[config.mk]
export PLATFORM = ihp-sg13g2
export DESIGN_NAME = uart_tx_mmio
export DESIGN_NICKNAME = d
export VERILOG_FILES = /design/src/rtl/uart_tx_mmio_pkg.sv /design/src/rtl/uart_tx_mmio_sync_fifo.sv /design/src/rtl/uart_tx_mmio.sv
export SDC_FILE = /design/constraint.sdc
export NUM_CORES = 1
export LEC_CHECK = 0
export BUFFER_PORTS_ARGS = -buffer_cell sg13g2_buf_1
export CORE_AREA = 24 24 161 164
export CTS_BUF_LIST = sg13g2_buf_4
export DETAILED_ROUTE_END_ITERATION = 10
export DIE_AREA = 0 0 185 188
export PLACE_DENSITY = 0.77
export SETUP_SLACK_MARGIN = 0.15
export SYNTH_ARGS = -nofsm -noshare
export SYNTH_HDL_FRONTEND = slang
export SYNTH_HIERARCHICAL = 1
export SYNTH_SLANG_ARGS = --single-unit
export TNS_END_PERCENT = 50
[constraint.sdc]
create_clock -name I_clk -period 1.65 [get_ports I_clk]
set_input_delay 0.33 -clock I_clk [delete_from_list [all_inputs] [get_ports I_clk]]
set_output_delay 0.33 -clock I_clk [all_outputs]
set_load 0.02 [all_outputs]
[src/rtl/uart_tx_mmio_pkg.sv]
// Shared register map, STATUS/CTRL bit positions and TX FSM encoding for the
// UART transmitter peripheral. The CPU address decoder imports the same package.
package uart_tx_mmio_pkg;

  // Byte offsets within the peripheral window
  localparam logic [3:0] OFS_TXDATA = 4'h0;
  localparam logic [3:0] OFS_STATUS = 4'h4;
  localparam logic [3:0] OFS_CTRL   = 4'h8;

  // STATUS bit positions
  localparam int STAT_FULL  = 0;
  localparam int STAT_EMPTY = 1;
  localparam int STAT_BUSY  = 2;
  localparam int STAT_OVF   = 3;

  // CTRL bit positions
  localparam int CTRL_IRQ_EN = 0;

  // Serial framing: start + 8 data + stop
  localparam int FRAME_BITS = 10;

  typedef enum logic [1:0] {
    ST_IDLE  = 2'd0,
    ST_START = 2'd1,
    ST_DATA  = 2'd2,
    ST_STOP  = 2'd3
  } tx_state_t;

  // Baud counter width able to hold clks-1; at least one bit so that
  // clks == 1 still yields a legal vector.
  function automatic int cnt_width(input int clks);
    return (clks > 1) ? $clog2(clks) : 1;
  endfunction

endpackage

[src/rtl/uart_tx_mmio_sync_fifo.sv]
// Synchronous first-word-fall-through FIFO with occupancy count.
//
// Handshake: I_push and I_pop are single-cycle strobes sampled on the rising
// edge. A pop is taken only while non-empty. A push is taken while not full,
// or while full if a pop is taken on the same edge (count unchanged). O_dout
// always shows the head entry and is valid whenever O_empty is low.
module sync_fifo #(
  parameter int WIDTH = 8,
  parameter int DEPTH = 8,
  localparam int AW = (DEPTH > 1) ? $clog2(DEPTH) : 1
) (
  input  logic             I_clk,
  input  logic             I_rst,
  input  logic             I_push,
  input  logic             I_pop,
  input  logic [WIDTH-1:0] I_din,
  output logic [WIDTH-1:0] O_dout,
  output logic             O_full,
  output logic             O_empty,
  output logic [AW:0]      O_count
);

  logic [WIDTH-1:0] mem [DEPTH];
  logic [AW-1:0]    wr_ptr;
  logic [AW-1:0]    rd_ptr;
  logic             do_push;
  logic             do_pop;

  assign O_full  = (O_count == (AW+1)'(DEPTH));
  assign O_empty = (O_count == '0);
  assign do_pop  = I_pop & ~O_empty;
  assign do_push = I_push & (~O_full | do_pop);
  assign O_dout  = mem[rd_ptr];

  // Pointer and occupancy bookkeeping; pointers wrap naturally (DEPTH is 2^n)
  always_ff @(posedge I_clk) begin
    if (I_rst) begin
      wr_ptr  <= '0;
      rd_ptr  <= '0;
      O_count <= '0;
    end else begin
      if (do_push) wr_ptr <= wr_ptr + AW'(1);
      if (do_pop)  rd_ptr <= rd_ptr + AW'(1);
      case ({do_push, do_pop})
        2'b10:   O_count <= O_count + (AW+1)'(1);
        2'b01:   O_count <= O_count - (AW+1)'(1);
        default: O_count <= O_count;
      endcase
    end
  end

  // Storage array; contents need no reset since occupancy gates every read
  always_ff @(posedge I_clk) begin
    if (do_push) mem[wr_ptr] <= I_din;
  end

endmodule

[src/rtl/uart_tx_mmio.sv]
// Memory-mapped 8N1 UART transmitter with a byte FIFO, sticky overflow flag
// and a level interrupt raised when the transmitter has fully drained.
module uart_tx_mmio #(
  parameter int CLKS_PER_BIT = 868,
  parameter int FIFO_DEPTH   = 8
) (
  input  logic        I_clk,
  input  logic        I_rst,
  input  logic        I_sel,
  input  logic        I_we,
  input  logic [3:0]  I_addr,
  input  logic [31:0] I_wdata,
  output logic [31:0] O_rdata,
  output logic        O_tx,
  output logic        O_irq
);

  import uart_tx_mmio_pkg::*;

  localparam int             CW       = cnt_width(CLKS_PER_BIT);
  localparam logic [CW-1:0]  CNT_LOAD = CW'(CLKS_PER_BIT - 1);
  localparam int             AW       = $clog2(FIFO_DEPTH);

  tx_state_t     state, state_next;
  logic [CW-1:0] cnt, cnt_next;
  logic [2:0]    bit_idx, idx_next;
  logic [7:0]    shift, shift_next;
  logic          tx_bit;

  logic          fifo_push, fifo_pop, fifo_full, fifo_empty;
  logic [7:0]    fifo_dout;
  logic [AW:0]   fifo_count;

  logic          overflow, irq_en, busy;
  logic          bus_wr, push_req, ovf_set, ovf_clr, ctrl_wr;
  logic [31:0]   status_word;
  logic          unused_bits;

  // Upper store bits and the FIFO count are not needed by this block
  assign unused_bits = ^{I_wdata[31:8], fifo_count};

  assign busy      = (state != ST_IDLE);
  assign bus_wr    = I_sel & I_we;
  assign push_req  = bus_wr & (I_addr == OFS_TXDATA);
  assign fifo_push = push_req & (~fifo_full | fifo_pop);
  assign ovf_set   = push_req & fifo_full & ~fifo_pop;
  assign ovf_clr   = bus_wr & (I_addr == OFS_STATUS) & I_wdata[STAT_OVF];
  assign ctrl_wr   = bus_wr & (I_addr == OFS_CTRL);

  sync_fifo #(
    .WIDTH (8),
    .DEPTH (FIFO_DEPTH)
  ) u_fifo (
    .I_clk   (I_clk),
    .I_rst   (I_rst),
    .I_push  (fifo_push),
    .I_pop   (fifo_pop),
    .I_din   (I_wdata[7:0]),
    .O_dout  (fifo_dout),
    .O_full  (fifo_full),
    .O_empty (fifo_empty),
    .O_count (fifo_count)
  );

  // Next-state, baud counter, bit index and shift register; pops the FIFO in IDLE
  always_comb begin
    state_next = state;
    cnt_next   = cnt;
    idx_next   = bit_idx;
    shift_next = shift;
    fifo_pop   = 1'b0;
    case (state)
      ST_IDLE: begin
        if (!fifo_empty) begin
          fifo_pop   = 1'b1;
          shift_next = fifo_dout;
          cnt_next   = CNT_LOAD;
          idx_next   = 3'd0;
          state_next = ST_START;
        end
      end
      ST_START: begin
        if (cnt == '0) begin
          cnt_next   = CNT_LOAD;
          state_next = ST_DATA;
        end else begin
          cnt_next = cnt - CW'(1);
        end
      end
      ST_DATA: begin
        if (cnt == '0) begin
          cnt_next = CNT_LOAD;
          if (bit_idx == 3'd7) begin
            state_next = ST_STOP;
          end else begin
            idx_next   = bit_idx + 3'd1;
            shift_next = {1'b0, shift[7:1]};
          end
        end else begin
          cnt_next = cnt - CW'(1);
        end
      end
      ST_STOP: begin
        if (cnt == '0) begin
          state_next = ST_IDLE;
        end else begin
          cnt_next = cnt - CW'(1);
        end
      end
      default: state_next = ST_IDLE;
    endcase
  end

  // Line level implied by the current state; registered into O_tx below
  always_comb begin
    tx_bit = 1'b1;
    case (state)
      ST_START: tx_bit = 1'b0;
      ST_DATA:  tx_bit = shift[0];
      default:  tx_bit = 1'b1;
    endcase
  end

  // FSM state register and registered serial output
  always_ff @(posedge I_clk) begin
    if (I_rst) begin
      state   <= ST_IDLE;
      cnt     <= '0;
      bit_idx <= '0;
      shift   <= '0;
      O_tx    <= 1'b1;
    end else begin
      state   <= state_next;
      cnt     <= cnt_next;
      bit_idx <= idx_next;
      shift   <= shift_next;
      O_tx    <= tx_bit;
    end
  end

  // Sticky overflow, interrupt enable and registered interrupt level
  always_ff @(posedge I_clk) begin
    if (I_rst) begin
      overflow <= 1'b0;
      irq_en   <= 1'b0;
      O_irq    <= 1'b0;
    end else begin
      if (ovf_set)      overflow <= 1'b1;
      else if (ovf_clr) overflow <= 1'b0;
      if (ctrl_wr) irq_en <= I_wdata[CTRL_IRQ_EN];
      O_irq <= irq_en & fifo_empty & ~busy;
    end
  end

  // STATUS word assembly
  always_comb begin
    status_word             = '0;
    status_word[STAT_FULL]  = fifo_full;
    status_word[STAT_EMPTY] = fifo_empty;
    status_word[STAT_BUSY]  = busy;
    status_word[STAT_OVF]   = overflow;
  end

  // Combinational read mux so single-cycle loads complete in the same cycle
  always_comb begin
    O_rdata = '0;
    if (I_sel) begin
      case (I_addr)
        OFS_STATUS: O_rdata = status_word;
        OFS_CTRL:   O_rdata[CTRL_IRQ_EN] = irq_en;
        default:    O_rdata = '0;
      endcase
    end
  end

endmodule

---- Yosys cells after proc, flatten, opt, wreduce, memory -nomap -nowiden ----
Memory sizes are Yosys's and may differ from the RTL's. A register that Yosys moved wholly into a read port is not among the register bits.
Cells that the tools add are included.
cells by class
  reduce and logical (&&, ||, !) cells .... 12
  multiplexer cells ....................... 31
  bitwise gates (word level) .............. 18
  eq/ne operators ......................... 16
  add/sub/neg operators ................... 6
operators with widths
  cell                                                                  number
  10-bit two-way mux                                                    3
  10-bit case mux with 3 select lines                                   1
  8-bit two-way mux                                                     3
  3-bit two-way mux                                                     6
  8-bit case mux with 2 select lines                                    1
  2-bit inequality test, second input constant                          7
  1-bit bitwise AND                                                     12
  10-bit logical NOT                                                    1
  2-bit two-way mux                                                     5
  10-bit by 1-bit subtractor with 10-bit output, second input constant  1
  3-bit by 1-bit adder with 3-bit output, second input constant         3
  4-bit == test, second input constant                                  2
  4-bit logical NOT                                                     2
  2-bit case mux with 4 select lines                                    1
  4-bit case mux with 2 select lines                                    1
  2-bit nonzero test                                                    4
  2-bit == test, second input constant                                  3
  1-bit two-way mux                                                     6
  3-bit case mux with 2 select lines                                    1
  5-bit AND reduction                                                   1
  4-bit by 1-bit adder with 4-bit output, second input constant         1
  2-bit by 1-bit == test with 1-bit output, second input constant       2
  4-bit by 3-bit == test with 1-bit output, second input constant       1
  4-bit two-way mux                                                     1
  9 further kinds                                                       14
storage, ports and cells
  input bits .............................. 40
  bits in writable memories ............... 64
  output and inout port bits .............. 34
  word-level logic and storage cells ...... 95
  bits in registers ....................... 37
  memories kept ........................... 1
memory list
  memory      words  bits a word  read ports  clocked after Yosys merged registers in  wr ports  RTL line                      RTL
  u_fifo.mem  8      8            1           1                                        1         uart_tx_mmio_sync_fifo.sv:23  logic [WIDTH-1:0] mem [DEPTH];

---- Logic depth before layout (Yosys ltp) ----
  depth after elaboration ................. 8
  depth in mapped cells ................... 11
  depth with buffers taken out ............ 9

---- Hierarchy ----
Netlist, hierarchy kept.
by module, submodules not included
  module        times used  cells each  area each (um2)  sequential area each (um2)
  sync_fifo     1           252         6756.8           3772.1
  uart_tx_mmio  1           209         2938.9           1322.7

---- Worst setup path before layout ----
No wires, ideal clock.
  kind .................................... in2reg
  start ................................... input port I_addr[1]
  end ..................................... memory u_fifo.mem[7][0]
  required time ........................... 1.528 ns
  path slack .............................. -0.010 ns
  arrival ................................. 1.538 ns
  buffers on the path ..................... 1
  cell stages on the path ................. 9
  library setup time ...................... 0.122 ns
  path through ............................ nand2b_1 > nor3_1 > nand2_1 > nor3_1 > and2_1 > and2_1 > and3_1 > buf_8 > mux2_1
on the way
  cells in the longest elaborated chain, start to end .. 6
RTL lines
  item                                     RTL line                      RTL
  from (decl)                              uart_tx_mmio.sv:11            input logic [3:0] I_addr,
  4-bit logical NOT                        uart_tx_mmio.sv:44            assign push_req = bus_wr & (I_addr == OFS_TXDATA);
  1-bit bitwise AND                        uart_tx_mmio.sv:44
  1-bit bitwise AND                        uart_tx_mmio.sv:45            assign fifo_push = push_req & (~fifo_full | fifo_pop);
  named net fifo_push                      uart_tx_mmio.sv:30            logic fifo_push, fifo_pop, fifo_full, fifo_empty;
  1-bit bitwise AND                        uart_tx_mmio_sync_fifo.sv:32  assign do_push = I_push & (~O_full | do_pop);
  1-bit two-way mux                        uart_tx_mmio_sync_fifo.sv:54  if (do_push) mem[wr_ptr] <= I_din;
  1-bit two-way mux (implied by the code)  uart_tx_mmio_sync_fifo.sv:54
  to (decl)                                uart_tx_mmio_sync_fifo.sv:23
The timed path passes the listed nets, and every way through them passes these cells.

---- Worst setup path after layout ----
  start ................................... register u_fifo.O_count[2]
  end ..................................... memory u_fifo.mem[7][4]
on the way
  cells in the longest elaborated chain, start to end .. 8
  elaborated cells on any way between the ends .. 13
  classes of those cells .................. eq/ne: 1; mux: 4; bitwise: 7; reduce/logical: 1
RTL lines
  item                                     RTL line                      RTL
  from (decl)                              uart_tx_mmio_sync_fifo.sv:20  output logic [AW:0] O_count
  from (signal assigned)                   uart_tx_mmio_sync_fifo.sv:45  2'b10: O_count <= O_count + (AW+1)'(1);
  from (signal assigned)                   uart_tx_mmio_sync_fifo.sv:46  2'b01: O_count <= O_count - (AW+1)'(1);
  from (signal assigned)                   uart_tx_mmio_sync_fifo.sv:47  default: O_count <= O_count;
  4-bit logical NOT                        uart_tx_mmio_sync_fifo.sv:30  assign O_empty = (O_count == '0);
  named net fifo_empty                     uart_tx_mmio.sv:30
  1-bit two-way mux                        uart_tx_mmio.sv:74            if (!fifo_empty) begin
  1-bit two-way mux                        uart_tx_mmio.sv:72            case (state)
  1-bit OR                                 uart_tx_mmio.sv:45
  1-bit bitwise AND                        uart_tx_mmio.sv:45
  named net fifo_push                      uart_tx_mmio.sv:30
  1-bit bitwise AND                        uart_tx_mmio_sync_fifo.sv:32
  1-bit two-way mux                        uart_tx_mmio_sync_fifo.sv:54
  1-bit two-way mux (implied by the code)  uart_tx_mmio_sync_fifo.sv:54
The timed path passes the listed nets, and every way through them passes these cells.

==> impl_results.md <==
- Peak VDD IR: 4.76 mV
- Pint: 3.94 mW
- Final period util: 89.9%
- Grt total ovfl: 0
- Port-buffer cells: 21
- Wirelength, routed: 16,200 um
- Worst Setup Path Type: register to register
- Area Growth Syn to Fin: 12.8%
- Largest net degree at the start of global routing: 17
- Post-layout power: 4.66 mW
- Family with the most delay on the worst path: simple AND/OR/NAND/NOR gates
- Num CTS Buffers: 17
- PwrDens: 426 mW/mm^2
- Vias per inst: 5.75
- Simple logic cell fraction of the synthesized area: 12.2%
- Most frequent cells in the layout: 104 x tiehi, 101 x dfrbpq_1, 75 x mux2_1, 52 x buf_1
- Sw Pwr: 712 uW
- Post-route minimum period: 1480 ps
- Initial core utilization: 52.1%
- DR iter-0 viols: 245
- CP Max Fanout: 8
- RSZ-0062 raised after global routing: yes
- HP Class: primary input to register
- CP Capture Type: register
- Max-fanout violation count: 1
- Mapped Cells: 461
- Setup crit start kind: register
- CTS tree: done
- Inst Count DP: 597
- Tapcells: 0
- H-tree Lvls: 4
- Most common cell on crit path: and2_2
- Largest family of logic cells by synthesized area: multiplexers
- Slowest stage delay, CP: 200 ps
- # fillers: 982
- # IOs: 74
- First-pass GRT wire length: 25,400 um
- Crit-path slowest cell: dfrbpq_2
- Die ar.: 0.0348 mm^2
- CP Data Arrival Time: 1660 ps
- Post-synthesis compound-gate area fraction: 6.55%
- Synthesized cell area: 0.00970 mm^2
- Seq pwr share: 74.6%
- Avg Inst Size Synth: 21.0 um^2
- CTS root buf: buf_4
- Cell chain of the critical path: or4_1 -> inv_2 -> nor2_2 -> nor2b_2 -> nor3_2 -> and2_2 -> and2_2 -> and3_1 -> buf_8 -> mux2_1
- Buf+Inv Stages, Crit Path: 2
- Max cap viols: 0
- Number of global-route vias before repair: 3,710
- Final setup fails: 0
- Post-synthesis sequential area ratio: 52.5%
- Synth Register Bits: 104
- Most common cell after layout, fill and taps aside: tiehi
- Fin. max-slew vios: 0
- Post-DP HPWL: 12,200 um
- Initial antenna violation count: 0
- Post-layout nets: 662
- Clock Latency Late Sink: 290 ps
- DRC viols: 0
- CTS Sinks: 104
- Fmax: 674 MHz
- Failing checks: max-fanout violations
- Clock Skew: 9.61 ps
- Via count: 3,610
- Clock Power Share: 20.1%
- Leak Pwr: 525 nW
- Endpoints failing hold: 0
- Critical Path RT: 1820 ps
- Xor and xnor area share after synthesis: 0.749%
- 1st-pass router iterations: 4
- Mux share of post-synthesis cell area: 20.3%
- Ys flop type: dfrbpq_1
- Logic pwr share: 5.3%
- Sw Share: 15.3%
- Gr usage total: 6.37%
- Wire length per cell: 25.8 um
- Status: finished, violations left
- Final non-filler cell total: 628
- Layout cell share with drive strength beyond 1: 8.28%
- Die Ht: 188 um
- Yosys warnings: 4
- FP Rows: 36
- # diodes: 0
- RePlAce Congestion: 0.550
- Core Box Area: 0.0186 mm^2
- Clk slew on worst S/H paths: 60 ps
- Die span in x: 185 um
- Antenna Nets Post-Route: 0
- Netlist cell types: 36
- Measured slew at the worst slew-check pin: 314 ps
- Bufs on Longest Clock Path: 2
- Slew HR: 87.5%
==> worst paths after layout <==
check / startpoint / endpoint / slack, ps / cells after the start
setup / recovery: u_fifo/O_count[2] / u_fifo/mem[7][4] / 170 / 10
hold / removal: I_we / irq_en / 240 / 3
setup reg to reg: u_fifo/O_count[2] / u_fifo/mem[7][4] / 170 / 10
hold reg to reg: bit_idx[2] / bit_idx[2] / 290 / 2
==> layer usage <==
layer,GRT usage (%),vias up,wire (um)
Metal1,-,1912,-
Metal2,17.2,1626,9550
Metal3,9.08,72,6360
Metal4,0.0380,0,294
Metal5,0,-,0
==> repair_timing <==
item | 4_1_cts | 5_1_grt
gates cloned | 0 | 0
hold buffers | 0 | 0
setup buffers | 3 | 3
endpoints found under the hold margin | 0 | 0
pin swaps | 2 | 11
setup endpoints to repair | 70 | 78
resized for setup | 5 | 18
==> power by group through the flow <==
stage / clock network (mW) / logic, mW / registers (mW)
floorplan: 0 / 0.196 / 3.52
global placement: 0 / 0.231 / 3.52
detailed placement: 0 / 0.236 / 3.52
CTS: 0.966 / 0.237 / 3.47
global route: 1.04 / 0.277 / 3.47
finish: 0.935 / 0.248 / 3.47
==> sequential cells by signal, summed over array words and instances, names as in the netlist, 2 cells and up, named ones only <==
| register | cells |
|---|---|
| bit_idx | 3 |
| shift | 8 |
| u_fifo/mem | 64 |
| cnt | 10 |
| state | 2 |
| u_fifo/O_count | 4 |
| u_fifo/rd_ptr | 3 |
| u_fifo/wr_ptr | 3 |
==> cells in the mapped netlist, types with 2 or more instances <==
cell	number	area [um^2]
xor2_1	4	58.1
mux2_1	75	1360
and2_1	14	127
dfrbpq_1	104	5090
nor2b_1	9	81.6
buf_2	3	27.2
nor4_1	2	21.8
tiehi	2	14.5
nand3_1	9	81.6
nor2_1	23	167
nand4_1	8	87.1
a21oi_1	28	254
nand2b_1	9	81.6
buf_16	3	136
nor3_1	13	118
buf_1	38	276
or4_1	2	29.0
nor3_2	4	65.3
buf_4	4	58.1
a21o_1	5	63.5
o21ai_1	17	154
a22oi_1	11	119
mux4_1	16	610
a221oi_1	3	43.5
buf_8	7	165
inv_1	11	59.9
nand2_1	23	167
and3_1	3	38.1
nand3b_1	4	50.8
==> cell families after synthesis <==
logic type,after synthesis
AOI/OAI and AO/OA,64
xor gates and xnor gates,5
buffers and inverters,66
DFF,104
muxes,91
other,3
and+or+nand+nor,128
==> area by class of cell <==
class	count	area, um^2	area share (%)
multi-input cells	288	3890	35.6
repair buffers	68	635	5.81
tie cells	132	958	8.76
clock inverters	8	43.5	0.398
flip-flops and latches	104	5100	46.6
clock buffers	17	247	2.26
inverters	11	61.7	0.564
==> through the flow <==
stage          hold slack (ps)  setup TNS [ps]  cell area [um^2]  utilization (%)  setup slack (ps)
2_1_floorplan              265               0             10700                -               146
3_3_place_gp               281               0             10500             56.4              48.8
3_5_place_dp               283           -44.4             10500             56.4             -44.4
4_1_cts                    231               0             10800             58.1               157
5_1_grt                    228               0             10900             58.8              70.0
6_report                   244               0             10900             58.8               166
==> worst min-delay path: cells and delay by family <==
| kind | cells | cell delay [ps] |
|---|---|---|
| AO/OA/AOI/OAI | 1 | 50 |
| buffers and inverters | 1 | 80 |
| AND/OR/NAND/NOR | 1 | 50 |
Power figures use the tool's default switching activity.
